## config.mk

```make
export PLATFORM = asap7
export DESIGN_NAME = frame_loader_4ch_flat
export DESIGN_NICKNAME = d
export VERILOG_FILES = /design/src/rtl/frame_loader_4ch_if.sv /design/src/rtl/frame_loader_4ch.sv /design/src/flat_wrapper.sv
export SDC_FILE = /design/constraint.sdc
export NUM_CORES = 1
export LEC_CHECK = 0
export ABC_AREA = 0
export BUFFER_PORTS_ARGS = -buffer_cell BUFx4_ASAP7_75t_R
export CAP_MARGIN = 20
export CORE_MARGIN = 1.2
export CORE_UTILIZATION = 44
export CORNER = BC
export CTS_CLUSTER_DIAMETER = 20
export DETAILED_ROUTE_END_ITERATION = 16
export GPL_TIMING_DRIVEN = 0
export PLACE_DENSITY = 0.7
export SYNTH_ARGS = -nofsm -noshare
export SYNTH_HDL_FRONTEND = slang
export SYNTH_SLANG_ARGS = --single-unit
```

## constraint.sdc

```tcl
# times in ps, capacitances in fF
create_clock -name clk -period 240 [get_ports clk]
set_input_delay 24 -clock clk [delete_from_list [all_inputs] [get_ports clk]]
set_output_delay 24 -clock clk [all_outputs]
set_load 2 [all_outputs]
```

## src/rtl/frame_loader_4ch_if.sv

```systemverilog
// frame_loader_4ch_if: sample-stream handshake, four-channel frame outputs and mux select
interface frame_loader_4ch_if #(parameter int WIDTH = 16);
  logic [WIDTH-1:0] in_data;
  logic in_valid;
  logic in_ready;
  logic hold;
  logic [WIDTH-1:0] outA;
  logic [WIDTH-1:0] outB;
  logic [WIDTH-1:0] outC;
  logic [WIDTH-1:0] outD;
  logic [1:0] sel;
  logic frame_valid;
  logic out_last;
  modport master (output in_data, in_valid, hold, input in_ready, outA, outB, outC, outD, sel, frame_valid, out_last);
  modport slave (input in_data, in_valid, hold, output in_ready, outA, outB, outC, outD, sel, frame_valid, out_last);
endinterface

```

## src/rtl/frame_loader_4ch.sv

```systemverilog
// frame_loader_4ch: packs 4 serial samples into ping-pong frames and sequences the mux select
module frame_loader_4ch #(parameter int WIDTH = 16) (
  input logic clk,
  input logic rst,
  frame_loader_4ch_if.slave bus
);
  typedef enum logic {IDLE, READ} state_t;
  state_t state, state_n;
  logic [1:0] cnt;
  logic wr_full;
  logic [WIDTH-1:0] wbuf [4];
  logic acc, last_acc, rd_done, swap;
  assign bus.in_ready = !wr_full && !rst;
  assign acc = bus.in_valid && bus.in_ready;
  assign last_acc = acc && cnt == 2'd3;
  assign rd_done = state == READ && bus.sel == 2'd3 && !bus.hold;
  // A full bank (stored or completing this cycle) moves out once the reader is free
  assign swap = (state == IDLE || rd_done) && (wr_full || last_acc);
  assign bus.frame_valid = state == READ;
  assign bus.out_last = state == READ && bus.sel == 2'd3;
  // Reader next state: a swap always (re)starts a readout, otherwise finishing returns to idle
  always_comb begin
    state_n = swap ? READ : rd_done ? IDLE : state;
  end
  // Write bank storage; acc is already blocked during reset
  always_ff @(posedge clk) begin
    if (acc) wbuf[cnt] <= bus.in_data;
  end
  // Write count, bank-full flag, presented frame and select sequencing
  always_ff @(posedge clk) begin
    if (rst) begin
      state <= IDLE;
      cnt <= 2'd0;
      wr_full <= 1'b0;
      bus.sel <= 2'd0;
      bus.outA <= '0;
      bus.outB <= '0;
      bus.outC <= '0;
      bus.outD <= '0;
    end else begin
      state <= state_n;
      if (acc) cnt <= cnt + 2'd1;
      wr_full <= swap ? 1'b0 : last_acc ? 1'b1 : wr_full;
      bus.sel <= swap ? 2'd0 : (state == READ && !bus.hold) ? bus.sel + 2'd1 : bus.sel;
      if (swap) begin
        bus.outA <= wbuf[0];
        bus.outB <= wbuf[1];
        bus.outC <= wbuf[2];
        bus.outD <= wr_full ? wbuf[3] : bus.in_data;
      end
    end
  end
endmodule
```

## src/flat_wrapper.sv

```systemverilog
// flat-port wrapper written by rule: the top's interface ports become plain ports
module frame_loader_4ch_flat 
#(parameter int WIDTH = 16)
  (clk, rst, bus_in_data, bus_in_valid, bus_hold, bus_in_ready, bus_outA, bus_outB, bus_outC, bus_outD, bus_sel, bus_frame_valid, bus_out_last);
  frame_loader_4ch_if #(.WIDTH(WIDTH)) bus_i ();
  input logic clk;
  input logic rst;
  input wire logic [$bits(bus_i.in_data)-1:0] bus_in_data;
  input wire logic [$bits(bus_i.in_valid)-1:0] bus_in_valid;
  input wire logic [$bits(bus_i.hold)-1:0] bus_hold;
  output wire logic [$bits(bus_i.in_ready)-1:0] bus_in_ready;
  output wire logic [$bits(bus_i.outA)-1:0] bus_outA;
  output wire logic [$bits(bus_i.outB)-1:0] bus_outB;
  output wire logic [$bits(bus_i.outC)-1:0] bus_outC;
  output wire logic [$bits(bus_i.outD)-1:0] bus_outD;
  output wire logic [$bits(bus_i.sel)-1:0] bus_sel;
  output wire logic [$bits(bus_i.frame_valid)-1:0] bus_frame_valid;
  output wire logic [$bits(bus_i.out_last)-1:0] bus_out_last;
  assign bus_i.in_data = bus_in_data;
  assign bus_i.in_valid = bus_in_valid;
  assign bus_i.hold = bus_hold;
  assign bus_in_ready = bus_i.in_ready;
  assign bus_outA = bus_i.outA;
  assign bus_outB = bus_i.outB;
  assign bus_outC = bus_i.outC;
  assign bus_outD = bus_i.outD;
  assign bus_sel = bus_i.sel;
  assign bus_frame_valid = bus_i.frame_valid;
  assign bus_out_last = bus_i.out_last;
  frame_loader_4ch #(.WIDTH(WIDTH)) u_core (.clk(clk), .rst(rst), .bus(bus_i));
endmodule
```

==> out/summary.txt, run 1 <==
Placed Area - 83.8 um2
final cell count without fillers - 742
status - finished clean
DRC errors left - 0
Distinct cells, synth - 25
M4 WL - 112 um
1st-iter DRT viols - 54
Die H - 15.2 um
CTS tree - done
Leak - 61.4 nW
WS Path Type - reg2reg
hold crit path type - in2reg
power consumption - 2.51 mW
Critical Path AT - 255 ps
row count - 46
sequential share of the synthesized area - 54.1%
WL M3 - 680 um
Hold Buf Count CTS - 37
#FFs+latches synth - 134
Slew Limit Fails - 0
Crit Path Max Fanout - 10
Pwr Density - 27000 nW/um2
detailed placement HPWL - 1080 um
Clk pin slew, worst setup/hold paths - 12 ps
Clock Sinks - 134
Worst Skew - 8.32 ps
placed cells - 674
Post-Syn Nets - 515
final core occ - 58.6%
Final Wtd Congestion - 0.558
unrepaired setup endpoints after global routing - no
clock tree root buffer cell - BUFx4
Routed wire per std cell - 1.93 um
clk buf depth - 2
WP data required - 291 ps
share of cells above drive strength 1 - 38.8%
synth top area cells - DFFHQNx1 54%, INVx1 5.4%, AO22x2 4.0%
largest net degree at the start of global routing - 17
Peak VDD IR - 7.51 mV
global route total overflow - 0
Vias - 4814
synthesized area - 72.2 um2
core area - 158 um2
endpoints failing hold - 0
fmax - 4910 MHz
max_slew headroom - 82.6%
CP Capture Type - register
Fin Setup TNS - 0 ps
min cycle time layout - 204 ps
WL M2 - 554 um
Ys Warns - 1
top cell type's share of synthesized area - 54.1%
Final Cycle Share - 84.8%
first-pass GRT wire length - 2310 um
leading area contributor after synthesis - DFFHQNx1
Ports - 89
Ant. Diodes - 0
Syn Inst Count - 495
post-CTS setup buffers - 0
via/cell ratio - 6.49
filler cell count - 789
drt total wl - 1430 um
nets - 658
Final Setup Violations - 0
syn avg cell area - 0.146 um2
H-tree depth - 4
Clock Latency Late Sink - 65 ps
router iterations before antenna repair - 4
Initial Util - 45.6%
die area - 231 um2
P&R area growth vs syn - 28.4%
Die X - 15.2 um
post-CTS resize count - 0
vias in the first global route - 4709
worst slew pin tran - 55.5 ps
Buffers on Ports - 87
global-route total usage across every layer - 7.95%
CTS buffer count - 17
CP Launch Type - register
Max-Cap Viols - 0
post-route design area - 92.8 um2
Detail Route Antenna Nets - 0
-- cell usage in the layout (no fill, tap or decap), drive strengths merged --
cell	count
OA31	1
XNOR2	2
AOI21	17
NOR2	18
AND3	3
DFFHQN	134
OAI22	16
AO21	17
INV	94
OR2	17
AND4	17
OA21	1
NAND2	17
NOR3	1
OR3	6
AO22	32
BUF	185
OR4	17
OAI21	18
AND2	21
AO32	16
-- synthesized netlist by cell type (all sizes together) --
cell type / instances
INV: 89
AND2: 21
OA21: 1
BUF: 35
DFFHQN: 134
AO22: 32
OA31: 1
OR2: 17
AND4: 17
AO21: 17
OR3: 6
OAI21: 18
NOR3: 1
AO32: 16
XNOR2: 2
NOR2: 18
OR4: 17
AND3: 3
AOI21: 17
OAI22: 16
NAND2: 17
-- final timing paths --
path,start,depth (start not counted),endpoint,slack (ps)
worst max-delay path,u_core.cnt[0]$_SDFFE_PP0P_,6,bus_outC[6]$_SDFFE_PP0P_,36
worst min-delay path,rst,5,u_core.bus.frame_valid$_SDFFE_PP0P_,2
worst max register to register,u_core.cnt[0]$_SDFFE_PP0P_,6,bus_outC[6]$_SDFFE_PP0P_,36
worst min register to register,u_core.wbuf[3][1]$_DFFE_PP_,1,u_core.wbuf[3][1]$_DFFE_PP_,34
-- worst max-delay path, stage by stage, from the launching register on --
cell and delay (ps):
DFFHQNx1 52, OR2x2 23, BUFx6f 14, OA31x2 28
OA21x2 27, BUFx2 25, AO32x1 22
-- layout make-up --
class / count / area [um2] / area share (%)
buffer: 35 / 3.56 / 3.83
clock buffer: 26 / 5.80 / 6.25
clock inverter: 5 / 0.481 / 0.519
inverter: 89 / 3.89 / 4.20
multi-input combinational: 237 / 25.7 / 27.7
sequential: 134 / 39.1 / 42.1
tap: 92 / 2.68 / 2.89
timing repair buffer: 124 / 11.6 / 12.5
-- logic make-up (layout without fill, tap and decap cells) --
family          after synthesis  after routing  share of synthesized area, %
compound gates              118            118                          20.2
xor+xnor                      2              2                         0.444
buf+inv                     124            279                          10.3
flops                       134            134                          54.1
simple gates                117            117                          15.0
-- per-stage QoR --
stage	setup WS, ps	hold slack, ps
after floorplan	49.8	27.6
after detailed placement	34.2	31.8
after global placement	36.9	32.0
after global routing	30.1	1.07
after CTS	35.4	1.73
final	36.4	1.57
-- layer usage --
metal,global-route usage [%],up-vias,share of wire (%)
M6,0,0,0
M5,3.87,0,6.1
M1,-,1934,-
M2,16.7,2518,39
M3,15.6,277,47
M7,0,-,0
M4,2.87,85,7.8
-- sequential cells by signal (all words and copies together) (netlist names) --
register and cells:
bus_outD 16, u_core.bus.frame_valid 1, u_core.bus.sel 2, u_core.bus.outA 16
u_core.wbuf 64, u_core.wr_full 1, u_core.cnt 2, bus_outB 16
bus_outC 16
-- power by group --
part | total, mW | switching, mW | internal [mW]
logic | 0.301 | 0.145 | 0.156
clock network | 1.06 | 0.355 | 0.702
registers | 1.15 | 0.0741 | 1.08
No activity file was read; power rests on OpenSTA's default activity.
==> run 2, diff against run 1 <==
--- a/config.mk
+++ b/config.mk
@@ -5,7 +5,7 @@
 export SDC_FILE = /design/constraint.sdc
 export NUM_CORES = 1
 export LEC_CHECK = 0
-export ABC_AREA = 0
+export ABC_AREA = 1
 export BUFFER_PORTS_ARGS = -buffer_cell BUFx4_ASAP7_75t_R
 export CAP_MARGIN = 20
 export CORE_MARGIN = 1.2
@@ -14,7 +14,7 @@
 export CTS_CLUSTER_DIAMETER = 20
 export DETAILED_ROUTE_END_ITERATION = 16
 export GPL_TIMING_DRIVEN = 0
-export PLACE_DENSITY = 0.7
+export PLACE_DENSITY = 0.71
 export SYNTH_ARGS = -nofsm -noshare
 export SYNTH_HDL_FRONTEND = slang
 export SYNTH_SLANG_ARGS = --single-unit
==> constraint.sdc (replaced) <==
# times in ps, capacitances in fF
create_clock -name clk -period 186 [get_ports clk]
set_input_delay 18.6 -clock clk [delete_from_list [all_inputs] [get_ports clk]]
set_output_delay 18.6 -clock clk [all_outputs]
set_load 2 [all_outputs]
==> run 2 against run 1 <==
Count of clock-buffer cells in the layout decreased by 1. Largest cell class is now multi-input gates. Sequential share of layout area decreased by 7.7 points. Power is 24% higher.
==> out/summary.txt, run 2 <==
status - finished clean
Max-Cap Viols - 0 (unchanged)
Internal - 2.32 mW (+20%)
CTS tree - done
Ports - 89 (unchanged)
Reg power frac - 42.9% (-3.0 points)
router iterations before antenna repair - 3 (-1)
Final Wtd Congestion - 0.559 (about the same)
top-count cell post-synth - DFFHQNx1
leading cell type in the layout, fill and taps excluded - DFFHQNx1
Slew Limit Fails - 0 (unchanged)
final core occ - 56.4% (-2.2 points)
Worst Skew - 3.49 ps (-4.84 ps)
sw frac - 25.6% (+2.7 points)
Worst R2R Start - u_core.cnt[0]$_SDFFE_PP0P_
Die H - 16.9 um (+11%)
leading area contributor after synthesis - DFFHQNx1
Detail Route Antenna Nets - 0 (unchanged)
Pwr Density - 27400 nW/um2 (+1.5%)
most frequent cells in the layout - 133 x DFFHQNx1, 119 x INVx1, 99 x AOI21x1, 88 x BUFx4, 66 x NAND2x1
global-route total usage across every layer - 8.13% (+0.18 points)
CP max stage cell - DFFHQNx1
CP Launch Point - u_core.cnt[0]$_SDFFE_PP0P_
CP Launch Type - register
drt total wl - 1840 um (+28%)
critical path's largest stage delay - 39 ps (-13 ps)
Critical Path AT - 231 ps (-24 ps)
final cell count without fillers - 969 (+31%)
WL M2 - 731 um (+32%)
Final Setup Violations - 0 (unchanged)
async set-reset flop share out of synthesis - 0% (unchanged)
Crit Path Max Fanout - 10 (unchanged)
clock tree root buffer cell - BUFx4
Peak VDD IR - 8.78 mV (+17%)
CTS buffer count - 17 (unchanged)
via/cell ratio - 6.35 (-2.2%)
Leak - 71.5 nW (+16%)
WP data required - 236 ps (-56 ps)
endpoints failing hold - 0 (unchanged)
CP most frequent cell - BUFx6f
min cycle time layout - 181 ps (-22.3 ps)
Initial Util - 45.6% (about the same)
clock share of power - 42.3% (+0.2 points)
H-tree depth - 4 (unchanged)
synth top area cells - DFFHQNx1 42%, AOI21x1 13%, NOR3x1 8.4%
detailed placement HPWL - 1360 um (+26%)
share of cells above drive strength 1 - 29.5% (-9.3 points)
die area - 284 um2 (+23%)
crit path cell chain - BUFx6f -> NOR2x2 -> INVx4 -> OAI21x1 -> BUFx6f -> BUFx3 -> AO21x1 -> AOI21x1
#FFs+latches synth - 134 (unchanged)
WL M3 - 901 um (+33%)
row count - 52 (+13%)
global route total overflow - 0 (unchanged)
largest net degree at the start of global routing - 17 (unchanged)
Ant. Diodes - 0 (unchanged)
unrepaired setup endpoints after global routing - no
nets - 873 (+33%)
Post-Syn Nets - 724 (+41%)
Ys Warns - 1 (unchanged)
Hold Crit Start - bus_in_valid
Reg with most FFs - u_core.wbuf
sequential share of the synthesized area - 42.5% (-12 points)
Clock Sinks - 134 (unchanged)
Vias - 6150 (+28%)
WS Path Type - reg2reg
main flop type after synthesis - DFFHQNx1
P&R area growth vs syn - 23.7%
first-pass GRT wire length - 2930 um (+27%)
syn avg cell area - 0.131 um2 (-10%)
Comb power frac - 14.8% (+2.8 points)
vias in the first global route - 6003 (+27%)
Largest register FFs - 64 (unchanged)
max_slew headroom - 82.6% (about the same)
Clk pin slew, worst setup/hold paths - 12 ps (about the same)
clk buf depth - 2 (unchanged)
synthesized area - 92.0 um2 (+27%)
fmax - 5520 MHz (+12%)
placed cells - 895 (+33%)
Synth top cells by count - 134 x DFFHQNx1, 119 x INVx1, 99 x AOI21x1, 66 x NAND2x1, 60 x NOR2x1
hold crit path type - in2reg
1st-iter DRT viols - 65 (+20%)
filler cell count - 973 (+23%)
Routed wire per std cell - 1.89 um (-2.0%)
P_sw - 0.799 mW (+39%)
Distinct cells, synth - 23 (-8.0%)
top cell type's share of synthesized area - 42.5% (-12 points)
Buffers on Ports - 87 (unchanged)
power consumption - 3.12 mW (+24%)
M4 WL - 152 um (+36%)
core area - 202 um2 (+27%)
Final Cycle Share - 97.5% (+13 points)
Syn Inst Count - 704 (+42%)
Clock Latency Late Sink - 65 ps (about the same)
worst slew pin tran - 55.6 ps (+0.0874 ps)
Die X - 16.9 um (+11%)
DRC errors left - 0 (unchanged)
CP Capture Type - register
==> run 2: power groups by stage <==
stage | Combinational (mW) | Sequential [mW] | Clock, mW
2_1_floorplan | 0.375 | 1.37 | 0
3_3_place_gp | 0.433 | 1.37 | 0
3_5_place_dp | 0.441 | 1.37 | 0
4_1_cts | 0.463 | 1.34 | 1.32
5_1_grt | 0.484 | 1.34 | 1.36
6_report | 0.462 | 1.34 | 1.32
==> run 2: cell type report <==
type / instances / area, um2 / area share, %
Sequential cell: 134 / 39.1 / 34.4
Buffer: 50 / 4.90 / 4.31
Multi-Input combinational cell: 395 / 42.9 / 37.7
Tap cell: 104 / 3.03 / 2.67
Clock inverter: 6 / 0.554 / 0.487
Clock buffer: 25 / 5.45 / 4.79
Inverter: 125 / 5.67 / 4.99
Timing Repair Buffer: 130 / 12.1 / 10.7
==> run 2: logic make-up (layout without fill, tap and decap cells) <==
kind of cell	Yosys count	after routing	synth area share, %
flops	134	134	42.5
buf+inv	175	336	10.9
xor+xnor	2	2	0.349
simple gates	208	208	24.7
compound gates	185	185	21.6
==> run 2: path summary, 6_finish.rpt <==
kind / to / slack (ps) / cells past startpoint
setup / recovery: bus_outD[8]$_SDFFE_PP0P_ / 5 / 8
setup reg to reg: bus_outD[8]$_SDFFE_PP0P_ / 5 / 8
hold reg to reg: u_core.wbuf[0][4]$_DFFE_PP_ / 45 / 2
hold / removal: u_core.wbuf[2][13]$_DFFE_PP_ / 2 / 5
==> run 2: stage by stage <==
stage	instance area, um2	hold slack (ps)	setup TNS [ps]	setup WS (ps)
3_3_place_gp	104	44.4	-671	-16.0
5_1_grt	114	0.989	0	0.429
6_report	114	1.72	0	4.70
3_5_place_dp	104	44.7	-801	-19.8
4_1_cts	113	3.36	-38.8	-2.30
2_1_floorplan	92.0	24.2	0	0.515
==> run 2: routing by layer <==
metal	track usage [%]	part of all wire (%)
M7	0	0
M6	0	0
M5	2.20	2.7
M4	2.58	8.3
M3	16.4	49
M2	18.2	40
==> run 2: critical path, delay by kind of cell, from the launching register on <==
kind | cells | cell delay, ps
AND/OR/NAND/NOR | 1 | 10
AO/OA/AOI/OAI | 3 | 46
flip-flops | 1 | 39
buffers and inverters | 4 | 71
==> run 2: what timing repair did <==
action | CTS | global route
hold buffers | 35 | 0
pin swaps | 3 | 0
setup buffers | 7 | 1
gates resized for setup | 13 | 12
hold endpoints to repair | 107 | 0
endpoints found under the setup margin | 61 | 58
==> run 3, diff against run 2 <==
--- a/config.mk
+++ b/config.mk
@@ -14,7 +14,7 @@
 export CTS_CLUSTER_DIAMETER = 20
 export DETAILED_ROUTE_END_ITERATION = 16
 export GPL_TIMING_DRIVEN = 0
-export PLACE_DENSITY = 0.71
+export PLACE_DENSITY = 0.69
 export SYNTH_ARGS = -nofsm -noshare
 export SYNTH_HDL_FRONTEND = slang
 export SYNTH_SLANG_ARGS = --single-unit
==> run 3 against run 2 <==
Fmax up 0.83%. Die area unchanged. Non-clock buffer count increased by 11. First-iteration DRC count decreased by 12%. Final area rose by 1.0%. Critical path depth is the same. Register-to-register slack about the same. Clock skew rose by 0.56 ps. Sequential power barely moved. Core utilization rose by 0.57 points. Sequential share of layout area fell by 0.34 points. Final cell count rose by 1.0%. Largest cell class unchanged.
==> out/summary.txt, run 3 (same netlist as run 2, synthesis figures left out) <==
Clock Sinks - 134 (unchanged)
CP Launch Type - register
Routed wire per std cell - 1.86 um (-1.9%)
Max-Cap Viols - 0 (unchanged)
WL M2 - 739 um (+1.1%)
WS Path Type - reg2reg
unrepaired setup endpoints after global routing - yes
M4 WL - 136 um (-11%)
Die X - 16.9 um (unchanged)
nets - 884 (+1.3%)
Ant. Diodes - 0 (unchanged)
WP data required - 235 ps (about the same)
Die H - 16.9 um (unchanged)
Final Wtd Congestion - 0.553 (-0.97%)
worst slew pin tran - 52.7 ps (-2.96 ps)
Final Cycle Share - 96.7% (-0.81 points)
router iterations before antenna repair - 2 (-1)
final core occ - 57.0% (+0.57 points)
Pwr Density - 27500 nW/um2 (+0.37%)
hold crit path type - in2reg
core area - 202 um2 (unchanged)
Slew Limit Fails - 0 (unchanged)
CP Capture Type - register
critical path's top delay family - buffers and inverters
WL M3 - 880 um (-2.3%)
share of cells above drive strength 1 - 30.3% (+0.81 points)
Worst Skew - 4.04 ps (+0.558 ps)
Leak - 73.1 nW (+2.2%)
Clock Latency Late Sink - 62 ps (-3 ps)
endpoints failing hold - 0 (unchanged)
global route total overflow - 0 (unchanged)
detailed placement HPWL - 1340 um (-1.5%)
WP buf/inv - 3 (-1)
Initial Util - 45.6% (unchanged)
clk buf depth - 2 (unchanged)
via/cell ratio - 6.19 (-2.5%)
1st-iter DRT viols - 57 (-12%)
Vias - 6058 (-1.5%)
DRC errors left - 0 (unchanged)
largest net degree at the start of global routing - 17 (unchanged)
vias in the first global route - 5892 (-1.8%)
fmax - 5560 MHz (+0.83%)
CTS buffer count - 17 (unchanged)
crit path cell chain - BUFx3 -> NAND3x2 -> BUFx3 -> BUFx3 -> NOR3x1 -> NOR2x1 -> NAND2x1 -> AOI21x1
leading cell type in the layout, fill and taps excluded - DFFHQNx1
Reg with most FFs - u_core.wbuf
H-tree depth - 4 (unchanged)
row count - 52 (unchanged)
drt total wl - 1820 um (-0.87%)
Clk pin slew, worst setup/hold paths - 12 ps (about the same)
min cycle time layout - 180 ps (-1.50 ps)
status - finished clean
clock tree root buffer cell - BUFx4
Crit Path Max Fanout - 10 (unchanged)
first-pass GRT wire length - 2900 um (-0.95%)
max_slew headroom - 83.5% (+0.93 points)
Critical Path AT - 229 ps (-2 ps)
CP most frequent cell - BUFx3
CP max stage cell - DFFHQNx1
most frequent cells in the layout - 133 x DFFHQNx1, 119 x INVx1, 99 x AOI21x1, 88 x BUFx4, 66 x NAND2x1
Fin Setup TNS - 0 ps (unchanged)
Final Setup Violations - 0 (unchanged)
P&R area growth vs syn - 24.9%
critical path's largest stage delay - 34 ps (-4 ps)
Peak VDD IR - 9.98 mV (+14%)
global-route total usage across every layer - 8.10% (-0.028 points)
Largest register FFs - 64 (unchanged)
CTS tree - done
die area - 284 um2 (unchanged)
Detail Route Antenna Nets - 0 (unchanged)
Buffers on Ports - 87 (unchanged)
Ports - 89 (unchanged)
run 3: cell types whose count changed in the layout (fill, tap and decap cells not counted):
cell	change
BUFx4f	+1
INVx5	-4
BUFx24	+1
BUFx3	+9
BUFx2	+3
run 3: worst reg2reg max path, stage delays in order, from the launching register on:
cell	delay, ps
DFFHQNx1	34
BUFx3	20
NAND3x2	20
BUFx3	18
BUFx3	26
NOR3x1	17
NOR2x1	13
NAND2x1	9
AOI21x1	10
run 3: worst paths after layout:
path,depth (start not counted),slack [ps],end,start
setup / recovery,8,6,bus_outB[7]$_SDFFE_PP0P_,u_core.wr_full$_SDFFE_PP0P_
hold / removal,4,6,bus_outB[13]$_SDFFE_PP0P_,rst
setup reg to reg,8,6,bus_outB[7]$_SDFFE_PP0P_,u_core.wr_full$_SDFFE_PP0P_
hold reg to reg,3,45,u_core.wbuf[3][8]$_DFFE_PP_,u_core.wbuf[3][8]$_DFFE_PP_
run 3: metal layers:
layer	share of wire (%)	vias up	track usage [%]
M7	0	-	0
M6	0	0	0
M4	7.5	71	2.82
M5	3.5	0	2.43
M1	-	2518	-
M2	41	3221	18.3
M3	48	248	15.9
run 3: final cells by class:
cell class / instances / area, um2
Buffer: 50 / 4.90
Clock buffer: 28 / 6.08
Clock inverter: 2 / 0.146
Fill cell: 1041 / 86.8
Inverter: 125 / 5.67
Multi-Input combinational cell: 395 / 42.9
Sequential cell: 134 / 39.1
Tap cell: 104 / 3.03
Timing Repair Buffer: 141 / 13.1
run 3: through the flow:
| stage | power (mW) | setup slack, ps | area, um2 | hold slack, ps | std cells |
|---|---|---|---|---|---|
| 2_1_floorplan | 1.74 | 0.515 | 92.0 | 24.2 | 704 |
| 6_report | 3.16 | 6.20 | 115 | 6.02 | 979 |
| 3_5_place_dp | 1.81 | -18.0 | 104 | 44.9 | 895 |
| 5_1_grt | 3.24 | -0.339 | 115 | 3.80 | 979 |
| 4_1_cts | 3.17 | 0.295 | 114 | 4.28 | 969 |
| 3_3_place_gp | 1.80 | -16.4 | 104 | 44.3 | 895 |
run 3: timing repair:
action | in CTS | in global routing
hold buffers | 36 | 0
setup endpoints to repair | 60 | 68
resized for setup | 15 | 10
hold endpoints to repair | 109 | 0
setup buffers | 8 | 9
cloned | 0 | 1
pin swaps | 3 | 1
run 3: where the power goes:
group / switching (mW) / internal (mW)
combinational: 0.283 / 0.182
sequential: 0.0446 / 1.29
clock: 0.438 / 0.922
